Note: the PDK is modified. The flow below ran on IHP SG13G2 with a modified .lib file, in which the cells' delays, pin capacitances and power were randomly rescaled. The results are therefore not those of the original IHP SG13G2. The other PDK files (.lef, .gds, wire RC) are unchanged.

===== src/rtl/frame_reader.sv =====
// Raster-order read master for the interleaved solver stores; streams each
// 4-bit solver value out through a 2-entry valid/ready FIFO.
//
//   state  | meaning
//   IDLE   | waiting for start
//   WAIT   | frame requested, waiting for solve_done
//   ADDR   | id/addr driven, store output registering
//   DATA   | store output valid, sampled at end of cycle
//   STALL  | FIFO full, holding until an entry frees
//   FLUSH  | all pixels fetched, draining FIFO
module frame_reader #(
    parameter int NUM_SOLVERS = 1,
    parameter int NUM_COLUMNS = 640,
    parameter int NUM_ROWS    = 480
) (
    input  logic        clock,
    input  logic        reset,
    input  logic        start,
    input  logic        solve_done,
    output logic [5:0]  rd_solver_id,
    output logic [18:0] rd_addr,
    input  logic [3:0]  rd_data_in,
    output logic        pix_valid,
    input  logic        pix_ready,
    output logic [3:0]  pix_data,
    output logic        pix_eol,
    output logic        pix_last,
    output logic        busy,
    output logic [15:0] frame_count
);

    localparam logic [5:0] ID_MAX  = 6'(NUM_SOLVERS - 1);
    localparam logic [9:0] COL_MAX = 10'(NUM_COLUMNS - 1);
    localparam logic [9:0] ROW_MAX = 10'(NUM_ROWS - 1);

    typedef enum logic [2:0] {
        S_IDLE,
        S_WAIT,
        S_ADDR,
        S_DATA,
        S_STALL,
        S_FLUSH
    } state_t;

    state_t      state;
    logic [9:0]  col;
    logic [9:0]  row;

    logic [3:0]  fifo_data [2];
    logic [1:0]  fifo_eol;
    logic [1:0]  fifo_last;
    logic        wr_ptr;
    logic        rd_ptr;
    logic [1:0]  fifo_count;
    logic [1:0]  count_next;

    logic        active;
    logic        abort;
    logic        push;
    logic        pop;
    logic        cur_eol;
    logic        cur_last;
    logic        has_space;

    assign pix_valid = (fifo_count != 2'd0);
    assign pix_data  = fifo_data[rd_ptr];
    assign pix_eol   = fifo_eol[rd_ptr];
    assign pix_last  = fifo_last[rd_ptr];

    // A drop of solve_done mid-frame means a new solve has begun; the
    // partially read frame is stale and must be discarded.
    assign active    = (state == S_ADDR) || (state == S_DATA) ||
                       (state == S_STALL) || (state == S_FLUSH);
    assign abort     = active && !solve_done;
    assign push      = (state == S_DATA) && !abort;
    assign pop       = pix_valid && pix_ready;
    assign cur_eol   = (col == COL_MAX);
    assign cur_last  = cur_eol && (row == ROW_MAX);

    always_comb begin
        count_next = fifo_count;
        if (push && !pop) begin
            count_next = fifo_count + 2'd1;
        end else if (pop && !push) begin
            count_next = fifo_count - 2'd1;
        end
    end

    // Space is judged after this cycle's push/pop so a fetch only starts
    // when its sample is guaranteed a slot.
    assign has_space = (count_next != 2'd2);

    always_ff @(posedge clock or posedge reset) begin
        if (reset) begin
            state        <= S_IDLE;
            rd_solver_id <= 6'd0;
            rd_addr      <= 19'd0;
            col          <= 10'd0;
            row          <= 10'd0;
            busy         <= 1'b0;
            frame_count  <= 16'd0;
            fifo_data[0] <= 4'd0;
            fifo_data[1] <= 4'd0;
            fifo_eol     <= 2'b00;
            fifo_last    <= 2'b00;
            wr_ptr       <= 1'b0;
            rd_ptr       <= 1'b0;
            fifo_count   <= 2'd0;
        end else if (abort) begin
            state      <= S_IDLE;
            busy       <= 1'b0;
            wr_ptr     <= 1'b0;
            rd_ptr     <= 1'b0;
            fifo_count <= 2'd0;
        end else begin
            if (push) begin
                fifo_data[wr_ptr] <= rd_data_in;
                fifo_eol[wr_ptr]  <= cur_eol;
                fifo_last[wr_ptr] <= cur_last;
                wr_ptr            <= ~wr_ptr;
            end
            if (pop) begin
                rd_ptr <= ~rd_ptr;
            end
            fifo_count <= count_next;

            case (state)
                S_IDLE: begin
                    if (start) begin
                        state        <= S_WAIT;
                        busy         <= 1'b1;
                        rd_solver_id <= 6'd0;
                        rd_addr      <= 19'd0;
                        col          <= 10'd0;
                        row          <= 10'd0;
                    end
                end
                S_WAIT: begin
                    if (solve_done) begin
                        state <= S_ADDR;
                    end
                end
                S_ADDR: begin
                    state <= S_DATA;
                end
                S_DATA: begin
                    if (rd_solver_id == ID_MAX) begin
                        rd_solver_id <= 6'd0;
                        rd_addr      <= rd_addr + 19'd1;
                    end else begin
                        rd_solver_id <= rd_solver_id + 6'd1;
                    end
                    if (cur_eol) begin
                        col <= 10'd0;
                        row <= row + 10'd1;
                    end else begin
                        col <= col + 10'd1;
                    end
                    if (cur_last) begin
                        state <= S_FLUSH;
                    end else if (has_space) begin
                        state <= S_ADDR;
                    end else begin
                        state <= S_STALL;
                    end
                end
                S_STALL: begin
                    if (has_space) begin
                        state <= S_ADDR;
                    end
                end
                S_FLUSH: begin
                    if (fifo_count == 2'd0) begin
                        state       <= S_IDLE;
                        busy        <= 1'b0;
                        frame_count <= frame_count + 16'd1;
                    end
                end
                default: begin
                    state <= S_IDLE;
                end
            endcase
        end
    end

endmodule


===== config.mk =====
export PLATFORM = ihp-sg13g2
export DESIGN_NAME = frame_reader
export DESIGN_NICKNAME = d
export VERILOG_FILES = /design/src/rtl/frame_reader.sv
export SDC_FILE = /design/constraint.sdc
export NUM_CORES = 1
export LEC_CHECK = 0
export BUFFER_PORTS_ARGS = -buffer_cell sg13g2_buf_2
export CELL_PAD_IN_SITES_DETAIL_PLACEMENT = 2
export CELL_PAD_IN_SITES_GLOBAL_PLACEMENT = 2
export CORE_ASPECT_RATIO = 0.75
export CORE_MARGIN = 24
export CORE_UTILIZATION = 39
export DETAILED_ROUTE_END_ITERATION = 10
export LIB_FILES = /design/modified/sg13g2_stdcell_typ_1p20V_25C.lib
export PLACE_DENSITY = 0.89
export SYNTH_ARGS = -nofsm -noshare
export SYNTH_HDL_FRONTEND = slang
export SYNTH_SLANG_ARGS = --single-unit

===== constraint.sdc =====
create_clock -name clock -period 1.7 [get_ports clock]
set_clock_uncertainty 0.2 [all_clocks]
set_input_delay 0.17 -clock clock [delete_from_list [all_inputs] [get_ports clock]]
set_output_delay 0.17 -clock clock [all_outputs]
set_load 0.02 [all_outputs]

===== ihp-sg13g2_excerpts/config.mk =====
# From ihp-sg13g2/config.mk (excerpt)
# The design's config.mk overrides what is set with ?=.
export DONT_USE_CELLS += \
sg13g2_lgcp_1 \
sg13g2_sighold \
sg13g2_slgcp_1 \
sg13g2_dfrbp_2
export IO_PLACER_V ?= Metal2
export IO_PLACER_H ?= Metal3
export MIN_ROUTING_LAYER    ?= Metal2
export MAX_ROUTING_LAYER    ?= Metal5

===== ihp-sg13g2_excerpts/tech.lef =====
# From ihp-sg13g2/lef/sg13g2_tech.lef (excerpt)
LAYER Metal1
  TYPE ROUTING ;
  DIRECTION HORIZONTAL ;
  PITCH 0.42 ;
  WIDTH 0.16 ;
END Metal1
LAYER Metal2
  TYPE ROUTING ;
  DIRECTION VERTICAL ;
  PITCH 0.48 ;
  WIDTH 0.20 ;
END Metal2
LAYER Metal3
  TYPE ROUTING ;
  DIRECTION HORIZONTAL ;
  PITCH 0.42 ;
  WIDTH 0.20 ;
END Metal3
LAYER Metal4
  TYPE ROUTING ;
  DIRECTION VERTICAL ;
  PITCH 0.48 ;
  WIDTH 0.20 ;
END Metal4
LAYER Metal5
  TYPE ROUTING ;
  DIRECTION HORIZONTAL ;
  PITCH 0.42 ;
  WIDTH 0.20 ;
END Metal5
# From ihp-sg13g2/lef/sg13g2_stdcell.lef (excerpt)
SITE CoreSite
  CLASS CORE ;
  SIZE 0.48 BY 3.78 ;
END CoreSite

===== ihp-sg13g2_excerpts/setRC.tcl =====
# From ihp-sg13g2/setRC.tcl (excerpt)
# Resistance in kohm and capacitance in pF, per um of wire. Final timing uses extracted values instead.
set_layer_rc -layer Metal2 -resistance 2.53519E-03 -capacitance 1.69121E-04
set_layer_rc -layer Metal3 -resistance 1.54329E-03 -capacitance 1.82832E-04
set_layer_rc -layer Metal4 -resistance 6.31424E-04 -capacitance 1.66454E-04
set_layer_rc -layer Metal5 -resistance 6.84051E-04 -capacitance 8.57431E-05
set_wire_rc -signal -resistance 2.07259E-03 -capacitance 1.73072E-04
set_wire_rc -clock -resistance 2.48603E-03 -capacitance 1.44812E-04

===== ihp-sg13g2_excerpts/modified/cells.lib =====
/* modified .lib: these are not the original PDK's values */
/* An excerpt, not the whole library; the values are the modified ones that the flow read. It holds,
   for a selection of cell families, the type with the most instances after synthesis. Some cells of
   the worst setup path after layout are included. Some of that path's arcs have their delay table,
   with only the index points near the path's slews and loads. Of an arc's conditions, only those
   that set its delay on the path are kept. Further tables are examples, with their first few index
   points only. Everything else is left out. */
/* /design/modified/sg13g2_stdcell_typ_1p20V_25C.lib (modified) */
library (sg13g2_stdcell_typ_1p20V_25C) {
  delay_model : table_lookup;
  capacitive_load_unit (1,pf);
  leakage_power_unit : "1pW";
  time_unit : "1ns";
  voltage_unit : "1V";
  input_threshold_pct_fall : 50;
  input_threshold_pct_rise : 50;
  nom_voltage : 1.2;
  output_threshold_pct_fall : 50;
  output_threshold_pct_rise : 50;
  slew_lower_threshold_pct_fall : 20;
  slew_lower_threshold_pct_rise : 20;
  slew_upper_threshold_pct_fall : 80;
  slew_upper_threshold_pct_rise : 80;
  power_lut_template (POWER_7x7ds1) {
    variable_1 : input_transition_time;
    variable_2 : total_output_net_capacitance;
  }
  lu_table_template (TIMING_DELAY_7x7ds1) {
    variable_1 : input_net_transition;
    variable_2 : total_output_net_capacitance;
  }
  power_lut_template (passive_POWER_7x1ds1) {
    variable_1 : input_transition_time;
  }
  cell (sg13g2_a21oi_1) {
    area : 9.072;
    cell_leakage_power : 41.2117;
    pin (Y) {
      direction : "output";
      function : "!((A1*A2)+B1)";
      timing () {
        related_pin : "A1";
        timing_sense : negative_unate;
        timing_type : combinational;
        cell_rise (TIMING_DELAY_7x7ds1) {
          index_1 ("0.0186, 0.0966");
          index_2 ("0.001, 0.0234");
          values ( \
            "0.0243933, 0.0929256", \
            "0.0377769, 0.109804" \
          );
        }
      }
    }
    pin (A1) {
      direction : "input";
      capacitance : 0.00283308;
    }
    pin (A2) {
      direction : "input";
      capacitance : 0.00286652;
    }
    pin (B1) {
      direction : "input";
      capacitance : 0.00270559;
    }
  }
  cell (sg13g2_and3_1) {
    area : 12.7008;
    cell_leakage_power : 109.996;
    pin (X) {
      direction : "output";
      function : "(A*B*C)";
      timing () {
        related_pin : "A";
        timing_sense : positive_unate;
        timing_type : combinational;
        cell_rise (TIMING_DELAY_7x7ds1) {
          index_1 ("0.0186, 0.0966, 0.174");
          index_2 ("0.001, 0.0234, 0.039");
          values ( \
            "0.0656273, 0.120821, 0.152914", \
            "0.088841, 0.144407, 0.17671", \
            "0.10574, 0.162426, 0.194746" \
          );
        }
      }
    }
    pin (A) {
      direction : "input";
      capacitance : 0.00230751;
    }
    pin (B) {
      direction : "input";
      capacitance : 0.00228811;
    }
    pin (C) {
      direction : "input";
      capacitance : 0.00229546;
    }
  }
  cell (sg13g2_buf_1) {
    area : 7.2576;
    cell_leakage_power : 48.5395;
    pin (X) {
      direction : "output";
      function : "A";
    }
    pin (A) {
      direction : "input";
      capacitance : 0.00212759;
    }
  }
  cell (sg13g2_dfrbpq_1) {
    area : 48.9888;
    cell_leakage_power : 321.625;
    pin (Q) {
      direction : "output";
      function : "IQ";
      timing () {
        related_pin : "CLK";
        timing_sense : non_unate;
        timing_type : rising_edge;
        cell_rise (TIMING_DELAY_7x7ds1) {
          index_1 ("0.0186, 0.0966, 0.174");
          index_2 ("0.001, 0.0234");
          values ( \
            "0.126613, 0.17946", \
            "0.157045, 0.210359", \
            "0.177837, 0.231053" \
          );
        }
      }
    }
    pin (CLK) {
      direction : "input";
      capacitance : 0.00193878;
      internal_power () {
        rise_power (passive_POWER_7x1ds1) {
          index_1 ("0.0186, 0.0966");
          values ( \
            "0.0133666, 0.0128992" \
          );
        }
      }
    }
    pin (D) {
      direction : "input";
      capacitance : 0.000993734;
    }
    pin (RESET_B) {
      direction : "input";
      capacitance : 0.00356066;
    }
    ff (IQ,IQN) {
      clear : "RESET_B'";
      clocked_on : "CLK";
      next_state : "D";
    }
  }
  cell (sg13g2_dlygate4sd3_1) {
    area : 16.3296;
    pin (X) {
      direction : "output";
      function : "A";
      timing () {
        related_pin : "A";
        timing_sense : positive_unate;
        timing_type : combinational;
        cell_rise (TIMING_DELAY_7x7ds1) {
          index_1 ("0.0186, 0.0966, 0.174");
          index_2 ("0.001, 0.0234");
          values ( \
            "0.179427, 0.219937", \
            "0.200548, 0.241078", \
            "0.21615, 0.256637" \
          );
        }
      }
    }
    pin (A) {
      direction : "input";
      capacitance : 0.00141165;
    }
  }
  cell (sg13g2_inv_1) {
    area : 5.4432;
    cell_leakage_power : 28.9815;
    pin (Y) {
      direction : "output";
      function : "!(A)";
      timing () {
        related_pin : "A";
        timing_sense : negative_unate;
        timing_type : combinational;
        cell_rise (TIMING_DELAY_7x7ds1) {
          index_1 ("0.0186, 0.0966, 0.174");
          index_2 ("0.001, 0.0234, 0.039");
          values ( \
            "0.0176856, 0.0730113, 0.110198", \
            "0.0342567, 0.109546, 0.148214", \
            "0.042535, 0.138486, 0.181664" \
          );
        }
      }
    }
    pin (A) {
      direction : "input";
      capacitance : 0.00223661;
    }
  }
  cell (sg13g2_mux2_1) {
    area : 18.144;
    cell_leakage_power : 86.2186;
    pin (X) {
      direction : "output";
      function : "(!S*A0)+(S*A1)";
      timing () {
        related_pin : "A0";
        timing_sense : positive_unate;
        timing_type : combinational;
        cell_rise (TIMING_DELAY_7x7ds1) {
          index_1 ("0.0186, 0.0966");
          index_2 ("0.001, 0.0234, 0.039");
          values ( \
            "0.0785401, 0.148746, 0.192875", \
            "0.113845, 0.184382, 0.228606" \
          );
        }
      }
      internal_power () {
        related_pin : "S";
        rise_power (POWER_7x7ds1) {
          index_1 ("0.0186, 0.0966, 0.174");
          index_2 ("0.001, 0.0234, 0.039");
          values ( \
            "0.00862293, 0.0089845, 0.00901063", \
            "0.00853616, 0.00887939, 0.00893487", \
            "0.00850652, 0.00878249, 0.00884101" \
          );
        }
      }
    }
    pin (A0) {
      direction : "input";
      capacitance : 0.0025303;
    }
    pin (A1) {
      direction : "input";
      capacitance : 0.002625;
    }
    pin (S) {
      direction : "input";
      capacitance : 0.00459578;
    }
  }
  cell (sg13g2_nand2_1) {
    area : 7.2576;
    cell_leakage_power : 52.8096;
    pin (Y) {
      direction : "output";
      function : "!(A*B)";
    }
    pin (A) {
      direction : "input";
      capacitance : 0.00236646;
    }
    pin (B) {
      direction : "input";
      capacitance : 0.00244206;
    }
  }
  cell (sg13g2_nand3b_1) {
    area : 12.7008;
    pin (Y) {
      direction : "output";
      function : "!(!A_N*B*C)";
      timing () {
        related_pin : "C";
        timing_sense : negative_unate;
        timing_type : combinational;
        cell_fall (TIMING_DELAY_7x7ds1) {
          index_1 ("0.0186, 0.0966");
          index_2 ("0.001, 0.0234");
          values ( \
            "0.0319244, 0.104045", \
            "0.0451675, 0.120284" \
          );
        }
      }
    }
    pin (A_N) {
      direction : "input";
      capacitance : 0.0018225;
    }
    pin (B) {
      direction : "input";
      capacitance : 0.00243793;
    }
    pin (C) {
      direction : "input";
      capacitance : 0.00245167;
    }
  }
  cell (sg13g2_nor2_1) {
    area : 7.2576;
    cell_leakage_power : 63.0219;
    pin (Y) {
      direction : "output";
      function : "!(A+B)";
    }
    pin (A) {
      direction : "input";
      capacitance : 0.00218929;
    }
    pin (B) {
      direction : "input";
      capacitance : 0.00210172;
    }
  }
  cell (sg13g2_nor4_2) {
    area : 21.7728;
    pin (Y) {
      direction : "output";
      function : "!(A+B+C+D)";
      timing () {
        related_pin : "B";
        timing_sense : negative_unate;
        timing_type : combinational;
        cell_rise (TIMING_DELAY_7x7ds1) {
          index_1 ("0.0186, 0.0966");
          index_2 ("0.001, 0.0468");
          values ( \
            "0.0649052, 0.232537", \
            "0.0803809, 0.248824" \
          );
        }
      }
    }
    pin (A) {
      direction : "input";
      capacitance : 0.00414639;
    }
    pin (B) {
      direction : "input";
      capacitance : 0.00411636;
    }
    pin (C) {
      direction : "input";
      capacitance : 0.00408388;
    }
    pin (D) {
      direction : "input";
      capacitance : 0.00398446;
    }
  }
  cell (sg13g2_o21ai_1) {
    area : 9.072;
    cell_leakage_power : 88.648;
    pin (Y) {
      direction : "output";
      function : "!((A1+A2)*B1)";
      timing () {
        related_pin : "A1";
        timing_sense : negative_unate;
        timing_type : combinational;
        cell_rise (TIMING_DELAY_7x7ds1) {
          index_1 ("0.0186, 0.0966");
          index_2 ("0.001, 0.0234, 0.039");
          values ( \
            "0.0360944, 0.120759, 0.178731", \
            "0.0514881, 0.138257, 0.196383" \
          );
        }
      }
      internal_power () {
        related_pin : "B1";
        rise_power (POWER_7x7ds1) {
          index_1 ("0.0186, 0.0966, 0.174");
          index_2 ("0.001, 0.0234, 0.039");
          values ( \
            "0.0021922, 0.00285698, 0.00284711", \
            "0.00199367, 0.00255146, 0.0026019", \
            "0.00218561, 0.00236421, 0.00254071" \
          );
        }
      }
    }
    pin (A1) {
      direction : "input";
      capacitance : 0.0032704;
    }
    pin (A2) {
      direction : "input";
      capacitance : 0.00324038;
    }
    pin (B1) {
      direction : "input";
      capacitance : 0.00311334;
    }
  }
  cell (sg13g2_or3_1) {
    area : 12.7008;
    cell_leakage_power : 74.373;
    pin (X) {
      direction : "output";
      function : "(A+B+C)";
    }
    pin (A) {
      direction : "input";
      capacitance : 0.0020235;
    }
    pin (B) {
      direction : "input";
      capacitance : 0.00197155;
    }
    pin (C) {
      direction : "input";
      capacitance : 0.0018744;
    }
  }
  cell (sg13g2_or4_1) {
    area : 14.5152;
    pin (X) {
      direction : "output";
      function : "(A+B+C+D)";
      timing () {
        related_pin : "D";
        timing_sense : positive_unate;
        timing_type : combinational;
        cell_fall (TIMING_DELAY_7x7ds1) {
          index_1 ("0.0186, 0.0966");
          index_2 ("0.0234, 0.039, 0.0648");
          values ( \
            "0.172854, 0.204695, 0.25161", \
            "0.192776, 0.224328, 0.271638" \
          );
        }
      }
    }
    pin (A) {
      direction : "input";
      capacitance : 0.00201852;
    }
    pin (B) {
      direction : "input";
      capacitance : 0.00194778;
    }
    pin (C) {
      direction : "input";
      capacitance : 0.00192222;
    }
    pin (D) {
      direction : "input";
      capacitance : 0.00185819;
    }
  }
  cell (sg13g2_xnor2_1) {
    area : 14.5152;
    cell_leakage_power : 111.017;
    pin (Y) {
      direction : "output";
      function : "!(A^B)";
      timing () {
        related_pin : "B";
        timing_sense : positive_unate;
        timing_type : combinational;
        when : "A";
        cell_fall (TIMING_DELAY_7x7ds1) {
          index_1 ("0.0186, 0.0966");
          index_2 ("0.001, 0.0234");
          values ( \
            "0.0510773, 0.115865", \
            "0.0738102, 0.140311" \
          );
        }
      }
    }
    pin (A) {
      direction : "input";
      capacitance : 0.00466609;
    }
    pin (B) {
      direction : "input";
      capacitance : 0.0042233;
    }
  }
}

(results with the modified .lib)
The excerpt's cells in the synthesized netlist
- cells by type (cell ; number ; area of all instances (um2)):
    dfrbpq_1 ; 81 ; 3968.1
    o21ai_1 ; 50 ; 453.6
    nor2_1 ; 40 ; 290.3
    nand2_1 ; 31 ; 225.0
    a21oi_1 ; 27 ; 244.9
    mux2_1 ; 21 ; 381.0
    buf_1 ; 21 ; 152.4
    inv_1 ; 21 ; 114.3
    xnor2_1 ; 18 ; 261.3
    nand3b_1 ; 8 ; 101.6
    and3_1 ; 6 ; 76.2
    or3_1 ; 6 ; 76.2
    nor4_2 ; 3 ; 65.3
    or4_1 ; 2 ; 29.0
    types not in the excerpt (17) ; 132 ; 1402.5
    total ; 467 ; 7841.8

Slew, load and delay along the final worst setup path
With extracted wires. A load is pins plus wire; the timer also models wire resistance, so a delay can differ from the table's value at that load.
- kind: input to register
- input arrival: 0.1700 ns
- arcs (cell ; arc ; edges ; input wire delay (ns) ; input transition (ns) ; fanout ; load capacitance (pF) ; arc delay (ns)):
    dlygate4sd3_1 ; A->X ; rise->rise ; 0.0000 ; 0.0001 ; 1 ; 0.0034 ; 0.1788
    buf_2 ; A->X ; rise->rise ; 0.0000 ; 0.0188 ; 3 ; 0.0106 ; 0.0368
    buf_1 ; A->X ; rise->rise ; 0.0000 ; 0.0169 ; 8 ; 0.0381 ; 0.0803
    nand3b_1 ; C->Y ; rise->fall ; 0.0007 ; 0.0835 ; 3 ; 0.0134 ; 0.0843
    or4_1 ; D->X ; fall->fall ; 0.0001 ; 0.0723 ; 5 ; 0.0282 ; 0.1958
    nor4_2 ; B->Y ; fall->rise ; 0.0007 ; 0.0895 ; 4 ; 0.0212 ; 0.1534
    nand4_1 ; D->Y ; rise->fall ; 0.0002 ; 0.1417 ; 1 ; 0.0076 ; 0.0917
    xnor2_1 ; B->Y ; fall->fall ; 0.0001 ; 0.0652 ; 1 ; 0.0028 ; 0.0700
- arrival time: 1.0630 ns
- data required time: 1.5437 ns
- path slack: 0.4807 ns

(results with the modified .lib)
==> results <==
- The largest net degree at the start of global routing is 17.
- For the pin with the worst max-slew slack, the measured transition is 0.310 ns.
- The final count of hold timing violations came to 0.
- The number of antenna violations at the first check in global routing is 0.
- The height of the chip is roughly 170 um.
- The via-per-instance ratio is between 6 and 7.
- STA classifies the critical path startpoint as an input pin.
- For this run, the slowest stage of the critical path takes about 0.20 ns.
- The final reports fail on max-fanout violations.
- The kind of end point of the critical path is a flop.
- Counting the buffers created by CTS gives 17.
- The routed length per placed instance is approximately 33 um.
- The time the final worst path needs with I/O delays and setup is around 1.2 ns.
- The worst-case IR drop observed on VDD is between 20 and 30 mV.
- The share of the clock period used by the worst path is 71.7%.
- Power comes to a little over 7000 uW.
- The max-fanout violation count is 1.
- 0 antenna diodes ended up in the layout.
- The run finished, with violations left.
- The number of DRC violations after detailed-routing iteration 0 is about 200.
- The area fraction in compound gates after synthesis is 11.0%.
- The CTS tree is built.
- The switching power summed over all nets is ~1300 uW.
- In this run the remaining antenna-violating nets after routing total 0.
- The kind of cell adding the most delay to the critical path is simple AND/OR/NAND/NOR gates.
- The slowest stage cell on the critical path is sg13g2_or4_1.
- For this configuration, the core starts out at a cell density of a little over 40%.
- The cell area after synthesis is approximately 7800 um^2.
- The total count of max-transition violations in the final report is 0.
- Power spread over the standard cell area amounts to just under 800 nW/um^2.
- The type of the worst setup path is in2reg.
- The latest clock arrival within the worst-skew pair is between 0.1 and 0.15 ns.
- The weighted congestion reported at the end of routability-driven placement is 0.516.
- The maximum buffer depth of the clock tree is 2.
- The die boundary width is approximately 210 um.
- For this run, the number of Yosys warnings is 1.
- The overall routing resource usage is around 6.9%.
- During placement, the flow inserted port buffers numbering 57.
- In this run the count of I/O pins placed on the die edge is 58.
- In this run, distinct cell masters in the synthesized netlist total 31.
- The multiplexer fraction of the synthesized cell area is 4.86%.
- Setup repair after global routing left no endpoint under its margin.
- The overflow left after global routing is 0.
- The portion of total power attributed to the clock network is a little over a third.
- The detailed-router iteration count before antenna repair is 4.
- The clock net in this run drives a total of between 80 and 90 sinks.
- The floorplan step defined a die boundary enclosing around 36000 um^2.
- The signed area change from the synthesized netlist to the final layout is 17.8%.
- In this run the static leakage power is between 0.2 and 0.3 uW.
- After Yosys synthesis, and, or, nand and nor cells account for 23.1% of the synthesized area.
- In this run, synthesis produced a sequential element count of a little over 80.
- The first-pass GRT wire length is between 20000 and 30000 um.
- After clock tree synthesis, the repair step resized 0 gates.
- The detailed-routing wirelength on Metal2 is approximately 10000 um.
- The area of the core is around 19000 um^2.
- For this block, the routed nets add up to 18300 um of wire.
- Of the cells placed in the final design, the portion with a size suffix greater than 1 is between 10% and 20%.
- The clock-pin slew of the registers on the worst-case setup and hold paths is around 0.01 ns.
- The maximum fanout along the worst path is 8.
- The number of standard-cell rows in the floorplan is 31.
- STA puts the critical path data required time at between 1.5 and 2 ns.
- The share of total power in combinational logic is 13.3%.
- The H-tree generated during clock tree synthesis spans 4 levels.
- Together, buffers and inverters on the worst path number 3.
- The share of synthesized area occupied by flip-flops and latches is 50.6%.
- The count of maximum capacitance violations is 0.
- The layout net count is 556.
- The cell sitting at the root of the clock tree is a sg13g2_buf_8.
- The switching share of total power is ~18%.
- Traced cell by cell, the critical path runs through dlygate4sd3_1, buf_2, buf_1, nand3b_1, or4_1, nor4_2, nand4_1, xnor2_1.
- The xor and xnor fraction of the mapped netlist area is approximately 4.8%.
- The number of vias in the routed layout is about 3600.
- Cell internal power was estimated by the tool at 5950 uW.
- The slack of the worst reg-to-reg path is slightly above 0.5 ns.
- In the detailed route, the total length drawn on Metal3 is 7710 um.
- The number of well taps is 0.
- By area, the combinational part of the netlist is dominated by simple AND/OR/NAND/NOR gates.
- Headroom to the max-slew limit came out at roughly 88%.
- For this run, design rule violations remaining after detail routing come to 0.
- The setup TNS after final layout is 0 ns.
- The synthesized instance count is 467.
- The setup violation total in the final timing report is 0.
- The number of global-route vias before repair is roughly 4000.
- The power share of the sequential group is 50.2%.
- A synthesized cell averages between 15 and 20 um^2.
- The arrival time at the worst endpoint is roughly 1.1 ns.
- Summed over all nets, the half-perimeter wirelength after detailed placement is between 10000 and 15000 um.
- The net count after synthesis is about 480.
- The amount of wire on Metal4 after detailed routing is roughly 160 um.
- The worst min-delay path category is reg2reg.
- The fmax is ~820 MHz.
final cells by class:
class / count / area, um^2
fill: 1228 / 9940
sequential: 81 / 3970
multi-input combinational: 329 / 3430
clock buffer: 32 / 858
timing repair buffer: 96 / 855
inverter: 22 / 122
kinds of logic after synthesis:
kind of cell / after synthesis
AO/OA/AOI/OAI: 90
XOR/XNOR: 26
buffers and inverters: 57
flip-flops: 81
multiplexers: 21
AND/OR/NAND/NOR: 192
timing repair:
action	CTS	global route
hold buffers	6	0
endpoints found under the hold margin	11	0
setup buffers	0	0
state kept, by name, indices dropped and copies added, names as in the netlist:
signal / flops
state: 3
row: 10
rd_solver_id: 6
wr_ptr: 1
col: 10
rd_ptr: 1
fifo_last: 2
busy: 1
fifo_eol: 2
fifo_count: 2
rd_addr: 19
frame_count: 16
fifo_data: 8
power groups by stage:
stage                     clock, uW  combinational (uW)  sequential [uW]
after floorplan                   0                 694             3570
after global placement            0                 898             3610
after detailed placement          0                 942             3630
after CTS                      2660                 962             3620
after global routing           2740                1060             3650
final                          2640                 963             3620
Yosys cell counts, drive strengths merged:
cell type  count  share of area [%]
dfrbpq        81                 51
o21ai         50                5.8
nor2          40                3.7
buf           35                4.1
nand2         31                2.9
a21oi         27                3.1
nand3         23                2.7
inv           22                1.6
mux2          21                4.9
nand4         18                2.5
xnor2         18                3.3
nand2b        14                1.6
nor3          13                1.6
a21o          12                1.9
nor4          12                2.1
nand3b         8                1.3
xor2           8                1.5
and3           6               0.97
or3            6               0.97
and2           5               0.58
nor2b          5               0.58
or2            5               0.58
and4           4               0.74
or4            2               0.37
a22oi          1               0.14
per-layer routing:
| metal | GRT usage, % | part of all wire (%) | vias up |
|---|---|---|---|
| Metal1 | - | - | 1862 |
| Metal2 | 18.2 | 57 | 1747 |
| Metal3 | 10.5 | 42 | 33 |
| Metal4 | 0 | 0.87 | 0 |
| Metal5 | 0 | 0 | - |
worst min-delay path, cell delays in order, from the launching register on:
cell and delay [ns]:
sg13g2_dfrbpq_1 0.14, sg13g2_nand2_1 0.02, sg13g2_a21oi_1 0.02
placed cells by master, fill, tap and decap left out, types with 8 or more instances in the layout:
cell type,instances
sg13g2_nand2_1,31
sg13g2_nor4_1,9
sg13g2_xor2_1,8
sg13g2_nand3b_1,8
sg13g2_a21o_1,12
sg13g2_dfrbpq_1,81
sg13g2_nand2b_1,14
sg13g2_buf_16,16
sg13g2_o21ai_1,50
sg13g2_nor3_1,12
sg13g2_mux2_1,21
sg13g2_xnor2_1,18
sg13g2_buf_2,57
sg13g2_nand4_1,18
sg13g2_nor2_1,40
sg13g2_buf_1,48
sg13g2_inv_1,21
sg13g2_a21oi_1,27
sg13g2_nand3_1,23
final timing paths:
| path | to | depth (start not counted) | from |
|---|---|---|---|
| hold reg to reg | wr_ptr | 2 | wr_ptr |
| setup / recovery | frame_count[15] | 8 | solve_done |
| setup reg to reg | frame_count[15] | 5 | fifo_count[0] |
| hold / removal | wr_ptr | 2 | wr_ptr |
| min in group asynchronous | frame_count[10] | 2 | reset |
| max in group asynchronous | row[7] | 6 | reset |
metrics by stage:
step	hold slack (ns)	util, %	setup WS (ns)	instances	area (um^2)
after detailed placement	0.00455	43.2	0.528	522	8280
after CTS	0.00656	48.2	0.488	560	9240
final	0.00957	48.2	0.481	560	9240
after global placement	-0.00903	43.2	0.573	522	8280
after floorplan	-0.0148	-	0.340	467	7840
after global routing	0.0218	48.2	0.419	560	9240
Power figures use the tool's default switching activity.
